==> src/rtl/irq_pkg.sv <==
// Shared types and defaults for the interrupt pending/presentation front end.
package irq_pkg;

    localparam int unsigned N_DEFAULT = 4;

    typedef enum logic [1:0] {
        IDLE    = 2'd0,
        PRESENT = 2'd1,
        GAP     = 2'd2
    } state_t;

endpackage

==> src/rtl/prio_enc_n.sv <==
// N-to-log2(N) priority encoder; the highest set index wins, any flags a non-zero input.
module prio_enc_n #(
    parameter  int unsigned N     = 4,
    localparam int unsigned IDX_W = $clog2(N)
) (
    input  logic [N-1:0]     req_vec,
    output logic [IDX_W-1:0] idx,
    output logic             any
);

    // Ascending scan so the last (highest) set bit overrides lower ones.
    always_comb begin
        idx = '0;
        any = |req_vec;
        for (int i = 0; i < N; i++) begin
            if (req_vec[i]) begin
                idx = IDX_W'(i);
            end
        end
    end

endmodule

==> src/rtl/irq_pending_ctrl.sv <==
// Sticky interrupt pending register with highest-index selection and a valid/ack handshake.
// Define IRQ_EDGE_DETECT_EN to pend on rising edges of req instead of on its level.
module irq_pending_ctrl
    import irq_pkg::*;
#(
    parameter  int unsigned N     = N_DEFAULT,
    localparam int unsigned IDX_W = $clog2(N)
) (
    input  logic             clk,
    input  logic             rst_n,
    input  logic [N-1:0]     req,
    input  logic [N-1:0]     mask,
    output logic             irq_valid,
    output logic [IDX_W-1:0] irq_id,
    input  logic             irq_ack,
    output logic [N-1:0]     pending,
    output logic [N-1:0]     overflow,
    input  logic             ovf_clr
);

    state_t             state;
    state_t             state_n;
    logic [N-1:0]       set;
    logic [N-1:0]       clr;
    logic [N-1:0]       cand;
    logic [N-1:0]       pending_n;
    logic [N-1:0]       overflow_n;
    logic               valid_n;
    logic [IDX_W-1:0]   id_n;
    logic [IDX_W-1:0]   enc_id;
    logic               enc_any;

`ifdef IRQ_EDGE_DETECT_EN
    logic [N-1:0] req_q;

    // A line already high when reset releases counts as one rising edge.
    always_ff @(posedge clk or negedge rst_n) begin
        if (!rst_n) begin
            req_q <= '0;
        end else begin
            req_q <= req;
        end
    end

    assign set = req & ~req_q;
`else
    assign set = req;
`endif

    // Only the presented line is cleared, and only on an accepted handshake.
    always_comb begin
        clr = '0;
        for (int i = 0; i < N; i++) begin
            if (irq_ack && irq_valid && (irq_id == IDX_W'(i))) begin
                clr[i] = 1'b1;
            end
        end
    end

    assign pending_n  = set | (pending & ~clr);
    assign overflow_n = (set & pending & ~clr) | (overflow & {N{~ovf_clr}});
    assign cand       = pending & ~mask;

    prio_enc_n #(.N(N)) u_prio_enc (
        .req_vec (cand),
        .idx     (enc_id),
        .any     (enc_any)
    );

    // Presentation FSM: a presented index is held until acked, then one settle cycle.
    always_comb begin
        state_n = state;
        valid_n = irq_valid;
        id_n    = irq_id;
        case (state)
            IDLE: begin
                if (enc_any) begin
                    state_n = PRESENT;
                    valid_n = 1'b1;
                    id_n    = enc_id;
                end
            end
            PRESENT: begin
                if (irq_ack) begin
                    state_n = GAP;
                    valid_n = 1'b0;
                end
            end
            GAP: begin
                state_n = IDLE;
                valid_n = 1'b0;
            end
            default: begin
                state_n = IDLE;
                valid_n = 1'b0;
            end
        endcase
    end

    always_ff @(posedge clk or negedge rst_n) begin
        if (!rst_n) begin
            state     <= IDLE;
            irq_valid <= 1'b0;
            irq_id    <= '0;
            pending   <= '0;
            overflow  <= '0;
        end else begin
            state     <= state_n;
            irq_valid <= valid_n;
            irq_id    <= id_n;
            pending   <= pending_n;
            overflow  <= overflow_n;
        end
    end

endmodule

==> config.mk <==
export PLATFORM = ihp-sg13g2
export DESIGN_NAME = irq_pending_ctrl
export DESIGN_NICKNAME = d
export VERILOG_FILES = /design/src/rtl/irq_pkg.sv /design/src/rtl/prio_enc_n.sv /design/src/rtl/irq_pending_ctrl.sv
export SDC_FILE = /design/constraint.sdc
export NUM_CORES = 1
export LEC_CHECK = 0
export CELL_PAD_IN_SITES_DETAIL_PLACEMENT = 1
export CELL_PAD_IN_SITES_GLOBAL_PLACEMENT = 1
export CORE_AREA = 18 18 81 84
export CTS_BUF_LIST = sg13g2_buf_4
export CTS_CLUSTER_SIZE = 7
export DETAILED_ROUTE_END_ITERATION = 10
export DIE_AREA = 0 0 99 102
export DONT_BUFFER_PORTS = 1
export PLACE_DENSITY = 0.45
export SETUP_SLACK_MARGIN = 0.4
export SLEW_MARGIN = 20
export SYNTH_ARGS = -nofsm -noshare
export SYNTH_HDL_FRONTEND = slang
export SYNTH_HIERARCHICAL = 1
export SYNTH_SLANG_ARGS = --single-unit
==> constraint.sdc <==
create_clock -name clk -period 1.1 [get_ports clk]
set_input_delay 0.22 -clock clk [delete_from_list [all_inputs] [get_ports clk]]
set_output_delay 0.22 -clock clk [all_outputs]
set_load 0.005 [all_outputs]
; ---- Yosys cells after proc, flatten, opt, wreduce, memory -nomap -nowiden
; Cells that the tools add are included.
[totals]
regBits = 13
in_bits = 12
output_inout_bits = 11
wordCells = 44
[classes]
n_eq_ne = 6
muxes = 13
bitwise = 10
n_reduce_logical = 10
[op_table]
columns = cell, count
row1 = $and 4x4->4, 5
row2 = $mux 2, 4
row3 = $not 4->4, 2
row4 = $or 4x4->4, 2
row5 = $mux 1, 7
row6 = $logic_and 1x1->1, 5
row7 = $eq 2x1->1 const B, 2
row8 = $eq 2x2->1 const B, 2
row9 = $logic_not 2->1, 2
row10 = $ne 2x2->1 const B, 2
row11 = $pmux 2 s2, 1
row12 = $reduce_and 2->1, 2
row13 = $reduce_or 4->1, 1
row14 = $pmux 1 s2, 1
row15 = $not 1->1, 1

; ---- Depth between registers and ports, before layout
; Gate-level depths: netlist of run 1.
[logic_depth]
depth_word = 6
mapped_depth = 6

; ---- Modules after synthesis
; The synthesis of run 1 kept the hierarchy.
[by_module_without_submodules]
columns = module, n_inst, cells_each, area_each_um2, seq_area_each_um2
row1 = irq_pending_ctrl, 1, 47, 912.6, 587.9
row2 = prio_enc_n, 1, 4, 39.9, 0.0

; ---- Worst setup path after synthesis of run 1
; OpenSTA, ideal clock, no wires.
[synth_path]
path_type = flip-flop to flip-flop
from = register pending[3]
to = register irq_id[1]
setup_time_ns = 0.123
arrival_time_ns = 0.784
setup_slack_ns = 0.193
path_stages_with_launch = 7
path_buffers = 0
synth_period_minus_slack_ns = 0.907
cell_sequence = dfrbpq_1 nor2b_1 or2_1 or3_1 inv_1 nor3_2 mux2_2
[synth_between]
word_cells_on_any_way = 4
cone_classes = mux (1) / bitwise (1) / reduce/logical (2)
[synth_rtl]
columns = item, line
row1 = start: declaration, irq_pending_ctrl.sv:16  ; output logic [N-1:0] pending,
row2 = start signal: assignment, irq_pending_ctrl.sv:111  ; pending <= pending_n;
row3 = $and 4x4->4, irq_pending_ctrl.sv:62  ; assign cand = pending & ~mask;
row4 = via cand[3], irq_pending_ctrl.sv:25  ; logic [N-1:0] cand;
row5 = $mux 2, prio_enc_n.sv:16  ; if (req_vec[i]) begin
row6 = via enc_id[1], irq_pending_ctrl.sv:30  ; logic [IDX_W-1:0] enc_id;
row7 = end signal: assignment, irq_pending_ctrl.sv:110  ; irq_id <= id_n;
row8 = end: declaration, irq_pending_ctrl.sv:14  ; output logic [IDX_W-1:0] irq_id,
; The timed path passes the listed nets, and every way through them passes these cells.
; A chain may end at the register's enable or synchronous reset.

; ---- Worst setup path after layout of run 1
; Same ends and word-level chain as after synthesis.

==> results.md, run 1 <==
- Run status: completed
- TritonRoute pass-1 iters: 2
- Crit-path leading delay family: simple AND/OR/NAND/NOR gates
- Final wirelength: roughly 2.0 mm
- Max-cap violations: 0
- Worst-margin pin slew: ~0.14 ns
- Maximum buffer depth of the clock tree: 2
- Clock latency on the worst-skew pair: roughly 0.17 ns
- Total number of vias: between 300 and 400
- Layout Cells excl Fill: 62
- VDD IR max: between 10 and 15 mV
- N_diodes: 0
- Kind of capture point of the worst setup path: flip-flop
- Critical path's slowest cell: dfrbpq_2
- Vias in the first global route: about 430
- Cell taking the most area after synthesis: dfrbpq_1
- Initial antenna violation count: 0
- Period utilisation layout: 0.873
- Metal3 wire len: ~1.1 mm
- Critical Path RT: ~1.2 ns
- WL Metal4: about 2 um
- Maximum fanout along the worst path: 4
- Mapped Nets: 63
- All-layer global routing usage: 0.0293
- CP cell instances: nor2b_2, or2_1, or3_1, inv_2, nor3_2, mux2_2
- Pleak: about 0.18 uW
- Slew Limit Fails: 0
- Tapcell Cnt: 0
- Share of layout cells above drive strength 1: 0.242
- P per Cell Area: roughly 1100 nW/um2
- Fin. Hold Viols: 0
- Final setup viols: 0
- Die H: 102 um
- CTS sink count: 12
- Worst Skew: between 0.004 and 0.005 ns
- Layout area overhead: 12.8%
- Final setup TNS: 0 ns
- Gr ovfl total: 0
- Fmax: between 1 and 1.5 GHz
- Max incr delay on CP: ~0.21 ns
- DRC viols: 0
- Worst setup path category: flip-flop to flip-flop
- Internal Power: around 920 uW
- Die width: slightly below 100 um
- Placeable Area: between 4000 and 5000 um2
- CTS H-tree depth: 1
- Clock tree root driver cell: buf_4
- Multi-input gate area: between 300 and 400 um2
- RD Place Congestion: about 0.48
- Worst path arrival time: about 1.0 ns
- CTS tree: done
- Net Sw Power: about 240 uW
- Cts bufs inserted: 3
- Final Critical Period: 0.960 ns
- Area share of the largest cell type after synthesis: 0.617
- Crit path buffers/inverters: 1
- Cell Rows: 17
- Placed Cells: 51
- Largest net degree at the start of global routing: 13
- RSZ-0062 raised after global routing: true
- Final instance area: between 1000 and 1500 um2
- Gate Count Post-Synth: between 50 and 60
- Reg clk slew, reported paths: about 0.040 ns
- Synth warn: 4
- DRT Metal2 WL: ~920 um
- Storage cell area: around 600 um2
- Post-CTS Hold Buffers: 0
- Clk pwr share: 0.171
- Placed Area: slightly below 1000 um2
- Initial Util: 0.238
- Max-fanout violation count: 0
- Tot Pwr: around 1200 uW
- Fill count: 293
- Initial drt markers: 40
- Worst hold path type: primary input to flip-flop
- DP HPWL: between 1.5 and 2 mm
- Logic pwr share: 0.138
- Mean area per synthesized cell: around 19 um2
- Part of the power in registers: 0.691
- CP Launch Type: flip-flop
- PortBufs: 0
- Num ports: 23
- Synth cell types: 16
- Wire per inst: around 33 um
- ANT nets after route: 0
- Vias per inst: 6.11
- Sequential fraction of the synthesis area: 0.617
- Top post-synthesis cells by area: dfrbpq_1, o21ai_1, nand2b_1, nor2b_1, inv_1
- Die Area: about 10,000 um2
- Rel. slew slack: 0.944
- Global-route wire length before repair: about 3.0 mm
- Yosys reg bits: 12
- Mapped Area: around 950 um2
- Switch share: 0.206
- Final core utilization: 0.268
- Fin nets: between 70 and 80
[worst paths after layout]
kind / from / end / slack, ns / cells after the start
worst min-delay path: ovf_clr / overflow[3] / 0.13 / 1
min in group asynchronous: rst_n / pending[0] / 0.14 / 0
worst min register to register: state[1] / irq_valid / 0.28 / 1
max in group asynchronous: rst_n / overflow[3] / 0.94 / 0
worst max-delay path: pending[3] / irq_id[1] / 0.14 / 6
worst max register to register: pending[3] / irq_id[1] / 0.14 / 6
[cells by family after synthesis]
family | Yosys count | share of synthesized area
simple gates | 21 | 0.206
flops | 12 | 0.617
compound gates | 10 | 0.103
buf+inv | 6 | 0.0343
mux | 2 | 0.0400
[synth_stat cells]
master and count:
nor2_1 2, nand3_1 2, or3_1 1, mux2_1 1, dfrbpq_1 12, nor3_2 1
nor2b_1 4, nand2b_1 4, nand2_2 1, inv_1 6, nand2_1 3, o21ai_1 8
mux2_2 1, nand4_1 1, or2_1 2, a21o_1 2
[flip-flops by register name, indices dropped and copies added, names as in the netlist]
| signal | flops |
|---|---|
| overflow | 4 |
| irq_valid | 1 |
| irq_id | 2 |
| pending | 4 |
| state | 1 |
[area by class of cell]
class | instances | share of cell area
sequential | 12 | 0.556
timing repair buffer | 7 | 0.0473
clock buffer | 3 | 0.0405
inverter | 6 | 0.0321
multi-input combinational | 33 | 0.319
clock inverter | 1 | 0.00507
[metrics by stage]
stage / setup slack [ns] / hold slack, ns
finish: 0.140 / 0.129
detailed placement: 0.113 / 0.269
floorplan: 0.207 / 0.255
global placement: 0.121 / 0.274
global route: 0.0628 / 0.129
CTS: 0.143 / 0.128
[power by group through the flow]
stage                     Combinational [uW]  Clock [uW]  Sequential, uW
final                                    159         197             796
after global routing                     181         219             820
after CTS                                154         205             803
after detailed placement                 145           0             802
after global placement                   146           0             802
after floorplan                          124           0             764
[cell usage in the layout, fill, tap and decap left out, drive strengths merged]
cell type   n
dfrbpq     12
buf        10
o21ai       8
inv         7
nand2b      4
nand2       4
nor2b       4
nand3       2
or2         2
a21o        2
nor2        2
mux2        2
nand4       1
nor3        1
or3         1
[metal layers]
metal   global-route usage  part of all wire
Metal5                   0                 0
Metal4                   0           0.00099
Metal3              0.0580              0.54
Metal2              0.0588              0.46
[repair_timing]
action / 4_1_cts / 5_1_grt
setup endpoints to repair: 11 / 11
pin swaps: 0 / 9
setup buffers: 4 / 3
gates resized for setup: 5 / 1
Note: power is estimated with default switching activity, not from simulation.
==> inputs of run 2 (changes only) <==
Settings changed: ABC_AREA set to 1, CORE_AREA 18 18 81 84 to unset, CORE_UTILIZATION set to 25, DIE_AREA 0 0 99 102 to unset, PLACE_DENSITY 0.45 to 0.47.
==> run 2 against run 1 <==
Power grew 2.1%. Register-to-register slack improved by 0.21 ns. Routed wire length up 1.5%.
==> results.md, run 2 <==
- Run status: completed
- Die Area: 9720 um2 (-3.8%)
- CTS sink count: 12 (unchanged)
- VDD IR max: 3.47 mV (-67%)
- DP HPWL: 1.63 mm (-1.1%)
- Worst-margin pin slew: 0.0923 ns (-0.0490 ns)
- Period utilisation layout: 0.681 (-0.192)
- Kind of capture point of the worst setup path: flip-flop
- Maximum buffer depth of the clock tree: 2 (unchanged)
- Max-fanout violation count: 0 (unchanged)
- Worst hold path type: primary input to flip-flop
- Cell taking the most area after synthesis: dfrbpq_1
- TritonRoute pass-1 iters: 4 (+2)
- Pleak: 0.163 uW (-11%)
- Top post-synthesis cells by area: dfrbpq_1, nand2_1, nor2_1, nor2b_1, inv_1
- Hold Slack: 0.144 ns (+0.0153 ns)
- WL Metal4: 15 um (+650%)
- DRT Metal2 WL: 1.07 mm (+16%)
- Final setup viols: 0 (unchanged)
- Final Critical Period: 0.749 ns (-0.211 ns)
- Num ports: 23 (unchanged)
- Cts bufs inserted: 3 (unchanged)
- Placeable Area: 3800 um2 (-5.2%)
- Gr ovfl total: 0 (unchanged)
- Initial antenna violation count: 0 (unchanged)
- Vias in the first global route: 450 (+3.9%)
- Max-cap violations: 0 (unchanged)
- Clock tree root driver cell: buf_4
- Fin nets: 88 (+17%)
- Mapped Area: 1010 um2 (+6.1%)
- Synth cell count leaders: nand2_1, dfrbpq_1, nor2_1
- Fill count: 284 (-3.1%)
- RSZ-0062 raised after global routing: true
- Mapped Nets: 78 (+24%)
- Mean area per synthesized cell: 15.3 um2 (-18%)
- Clock latency on the worst-skew pair: 0.17 ns (about the same)
- Largest net degree at the start of global routing: 13 (unchanged)
- CP Launch Type: flip-flop
- Most common cell after layout, fill and taps aside: nand2_1
- Total number of vias: 387 (+2.1%)
- Worst Skew: 0.000223 ns (-0.00381 ns)
- Sequential fraction of the synthesis area: 0.582 (-0.0355)
- Rel. slew slack: 0.963 (+0.0195)
- Gate Count Post-Synth: 66 (+29%)
- Tapcell Cnt: 0 (unchanged)
- DR top layer: Metal4
- Layout area overhead: 15.4%
- Yosys reg bits: 12 (unchanged)
- Fmax: 1.33 GHz (+28%)
- Synth cell types: 13 (-3)
- PortBufs: 0 (unchanged)
- Maximum fanout along the worst path: 4 (unchanged)
- Area share of the largest cell type after synthesis: 0.582 (-0.0355)
- Tot Pwr: 1180 uW (+2.1%)
- Slew Limit Fails: 0 (unchanged)
- Top Registers: overflow x4, pending x4, irq_id x2
- Cell Rows: 16 (-1)
- Global-route wire length before repair: 3.01 mm (-1.2%)
- Worst setup path category: flip-flop to flip-flop
- Synth Flop Type: dfrbpq_1
- Most numerous cell in the Yosys netlist: nand2_1
- Share of layout cells above drive strength 1: 0.419 (+0.177)
- Die width: 98.6 um (-0.42%)
- CTS H-tree depth: 1 (unchanged)
- Fin. Hold Viols: 0 (unchanged)
- CTS tree: done
- P per Cell Area: 1010 nW/um2 (-6.0%)
- Worst path arrival time: 0.80 ns (-0.22 ns)
- Final setup TNS: 0 ns (unchanged)
- RD Place Congestion: 0.480 (+0.25%)
- Synth warn: 4 (unchanged)
- Reg clk slew, reported paths: 0.04 ns (about the same)
- Critical Path RT: 1.15 ns (about the same)
- Metal3 wire len: 968 um (-12%)
- Vias per inst: 5.23 (-14%)
- Wire per inst: 27.7 um (-15%)
- Final wirelength: 2.05 mm (+1.5%)
- DRC viols: 0 (unchanged)
- ANT nets after route: 0 (unchanged)
- Die H: 98.6 um (-3.4%)
- All-layer global routing usage: 0.0310 (+0.00171)
- Initial drt markers: 32 (-20%)
- Post-CTS Hold Buffers: 0 (unchanged)
- Initial Util: 0.266 (+0.0282)
- Most frequent cells in the layout: nand2_1, dfrbpq_2, nand2_2, nor2_2
- N_diodes: 0 (unchanged)
## run 2: cell count changes after synthesis, moves of 2 or more
cell | before | now
nor2_1 | 2 | 9
nor2_2 | 0 | 2
a21oi_1 | 0 | 2
a21o_1 | 2 | 0
o21ai_1 | 8 | 0
nand2_1 | 3 | 19
## run 2: metal layers
layer | GRT usage | vias to the layer above
Metal1 | - | 225
Metal2 | 0.0716 | 160
Metal3 | 0.0543 | 2
Metal4 | 0 | 0
Metal5 | 0 | -
## run 2: path summary, 6_finish.rpt
kind | end | start | cells after the start | slack [ns]
worst min register to register | state[1] | state[1] | 1 | 0.29
max in group asynchronous | state[1] | rst_n | 0 | 0.93
worst min-delay path | pending[2] | req[2] | 1 | 0.14
min in group asynchronous | overflow[3] | rst_n | 0 | 0.15
worst max register to register | irq_id[0] | pending[2] | 7 | 0.35
worst max-delay path | irq_id[0] | pending[2] | 7 | 0.35
## run 2: where the power goes
part           internal, uW  switching (uW)  total [uW]
combinational          94.2             112         206
sequential              713            72.6         786
clock                   100            85.2         186
## run 2: layout make-up
class	instances	area [um2]	share of cell area
timing repair buffer	5	38.1	0.0327
multi-input combinational	47	439	0.376
clock buffer	3	43.5	0.0373
inverter	7	45.4	0.0389
sequential	12	601	0.515
## run 2: repair_timing
| action | CTS | global route |
|---|---|---|
| pin swaps | 1 | 6 |
| gates resized for setup | 10 | 12 |
| endpoints found under the setup margin | 5 | 9 |
| gates cloned | 0 | 0 |
| setup buffers | 2 | 3 |
## run 2: worst max-delay path: stages (launching register included)
cell and delay [ns]:
dfrbpq_2 0.21, nor2b_2 0.12, buf_2 0.09, inv_2 0.02, nand2_1 0.03, nand2_1 0.06
nor2_2 0.06, a21oi_1 0.04
## run 2: kinds of logic (layout without fill, tap and decap cells)
| kind of cell | after synthesis | after routing | synth area share |
|---|---|---|---|
| AO/OA/AOI/OAI | 2 | 2 | 0.0180 |
| buffers and inverters | 7 | 15 | 0.0395 |
| flip-flops | 12 | 12 | 0.582 |
| AND/OR/NAND/NOR | 45 | 45 | 0.361 |
## run 2: through the flow
stage	setup slack, ns	utilization	cells	instance area [um2]
2_1_floorplan	0.406	-	66	1020
3_3_place_gp	0.306	0.268	66	1020
3_5_place_dp	0.287	0.268	66	1020
4_1_cts	0.358	0.289	71	1100
5_1_grt	0.280	0.307	74	1170
6_report	0.351	0.307	74	1170
==> inputs of run 3 (changes only) <==
Clock period 1.1 ns to 0.8 ns, I/O delays scaled along.
==> run 3 against run 2 <==
Critical path type unchanged. Global-route usage rose by 0.20 points. Final cell count grew 5.4%. Critical path depth shrank 1.
==> results.md, run 3 (synthesis results as in run 2) <==
- Vias per inst: 5.58 (+6.6%)
- Fin. Hold Viols: 0 (unchanged)
- Maximum fanout along the worst path: 3 (-1)
- Kind of capture point of the worst setup path: flip-flop
- Logic pwr share: 0.179 (+0.004)
- Reg2reg path depth: 6 (-1)
- Die H: 98.6 um (unchanged)
- CTS sink count: 12 (unchanged)
- Reg clk slew, reported paths: 0.05 ns (about the same)
- Clk pwr share: 0.165 (+0.007)
- Die width: 98.6 um (unchanged)
- PortBufs: 0 (unchanged)
- DP HPWL: 1.67 mm (+1.9%)
- Placeable Area: 3800 um2 (unchanged)
- CTS H-tree depth: 1 (unchanged)
- Worst setup path endpoint: irq_valid
- Fin nets: 91 (+3.4%)
- Max-cap violations: 0 (unchanged)
- Final core utilization: 0.320 (+0.0134)
- Multi-input gate area: 441 um2 (+0.41%)
- Wire per inst: 27.1 um (-2.2%)
- Clock latency on the worst-skew pair: 0.17 ns (about the same)
- Final Critical Period: 0.742 ns (-0.00721 ns)
- ANT nets after route: 0 (unchanged)
- Slew Limit Fails: 0 (unchanged)
- Reg2reg end: irq_valid
- Pleak: 0.161 uW (-1.6%)
- Most common cell after layout, fill and taps aside: nand2_1
- Num ports: 23 (unchanged)
- Global-route wire length before repair: 3.22 mm (+6.9%)
- Vias in the first global route: 471 (+4.7%)
- Period utilisation layout: 0.928 (+0.246)
- VDD IR max: 5.77 mV (+66%)
- Share of layout cells above drive strength 1: 0.462 (+0.0426)
- Layout Cells excl Fill: 78 (+5.4%)
- CP Launch Type: flip-flop
- RSZ-0062 raised after global routing: true
- Max-fanout violation count: 0 (unchanged)
- Largest net degree at the start of global routing: 13 (unchanged)
- Flop-to-flop setup slack: 0.06 ns (-0.29 ns)
- Final WS setup: 0.0578 ns (-0.293 ns)
- P per Cell Area: 1370 nW/um2 (+36%)
- Worst Skew: 0.000260 ns (+0.0000367 ns)
- Worst path arrival time: 0.79 ns (about the same)
- Switch share: 0.235 (+0.00587)
- Initial antenna violation count: 0 (unchanged)
- Gr ovfl total: 0 (unchanged)
- Storage cell area: 606 um2 (+0.91%)
- Part of the power in registers: 0.657 (-0.010)
- Placed Cells: 67 (+1.5%)
- Tapcell Cnt: 0 (unchanged)
- RD Place Congestion: 0.479 (-0.37%)
- Total number of vias: 435 (+12%)
- Worst-margin pin slew: 0.0951 ns (+0.00284 ns)
- Worst hold path type: primary input to async pin
- Initial drt markers: 24 (-25%)
- Final setup TNS: 0 ns (unchanged)
- Fill count: 282 (-0.70%)
- Critical Path RT: 0.85 ns (-0.30 ns)
- Cts bufs inserted: 3 (unchanged)
- Die Area: 9720 um2 (unchanged)
- Fmax: 1.35 GHz (+0.97%)
- Run status: completed
- DRC viols: 0 (unchanged)
- Layout area overhead: 20.5%
- Clock tree root driver cell: buf_4
- Worst setup path category: flip-flop to flip-flop
- Top Registers: overflow x4, pending x4, irq_id x2
- Final setup viols: 0 (unchanged)
- Critical Path Start: pending[3]
- Maximum buffer depth of the clock tree: 2 (unchanged)
- Net Sw Power: 391 uW (+45%)
- TritonRoute pass-1 iters: 2 (-2)
- Post-CTS Hold Buffers: 0 (unchanged)
- R2R Path Start: pending[3]
- Initial Util: 0.266 (unchanged)
- Tot Pwr: 1660 uW (+41%)
- Setup slack at placement: 0.0613 ns (-0.226 ns)
- Cell Rows: 16 (unchanged)
- Internal Power: 1270 uW (+40%)
- Most frequent cells in the layout: nand2_1, dfrbpq_2, nand2_2
- N_diodes: 0 (unchanged)
- All-layer global routing usage: 0.0330 (+0.00199)
- Final wirelength: 2.12 mm (+3.1%)
- Rel. slew slack: 0.962 (-0.00113)
- CTS tree: done
==> run 3: layout make-up <==
cell class                      instances  share of cell area
Timing Repair Buffer                    8              0.0626
Clock buffer                            3              0.0358
Clock inverter                          1             0.00447
Sequential cell                        12               0.498
Multi-Input combinational cell         47               0.362
Inverter                                7              0.0373
==> run 3: worst min-delay path by stage <==
| stage | endpoint | slack, ns | cells after the start |
|---|---|---|---|
| floorplan | state[1] | 0.24 | 1 |
| detailed placement | pending[1] | 0.26 | 1 |
| CTS | pending[1] | 0.07 | 1 |
| global placement | overflow[2] | 0.26 | 0 |
| finish | overflow[2] | 0.08 | 0 |
| global route | overflow[3] | 0.07 | 0 |
==> run 3: power groups by stage <==
| stage | clock (uW) | combinational [uW] | sequential [uW] |
|---|---|---|---|
| 6_report | 274 | 297 | 1090 |
| 2_1_floorplan | 0 | 211 | 1050 |
| 3_3_place_gp | 0 | 252 | 1090 |
| 3_5_place_dp | 0 | 255 | 1090 |
| 5_1_grt | 325 | 336 | 1120 |
| 4_1_cts | 294 | 271 | 1090 |
==> run 3: critical path, stage by stage (launching register included) <==
cell and delay [ns]:
dfrbpq_2 0.20, nor2b_2 0.14, nor2_2 0.05, nand2_2 0.04
buf_1 0.07, nor2_2 0.04, nor3_2 0.08
==> run 3: metal layers <==
metal | wire (um) | global-route usage
Metal2 | 1120 | 0.0835
Metal3 | 986 | 0.0524
Metal4 | 7 | 0
Metal5 | 0 | 0
==> run 3: repair_timing <==
| item | 4_1_cts | 5_1_grt |
|---|---|---|
| endpoints found under the setup margin | 23 | 23 |
| pin swaps | 0 | 3 |
| gates resized for setup | 5 | 9 |
| setup buffers | 4 | 3 |
==> run 3: stage by stage <==
stage	hold slack, ns	cell area (um2)
2_1_floorplan	0.245	1060
5_1_grt	0.0681	1220
3_5_place_dp	0.260	1070
3_3_place_gp	0.262	1070
4_1_cts	0.0731	1160
6_report	0.0783	1220
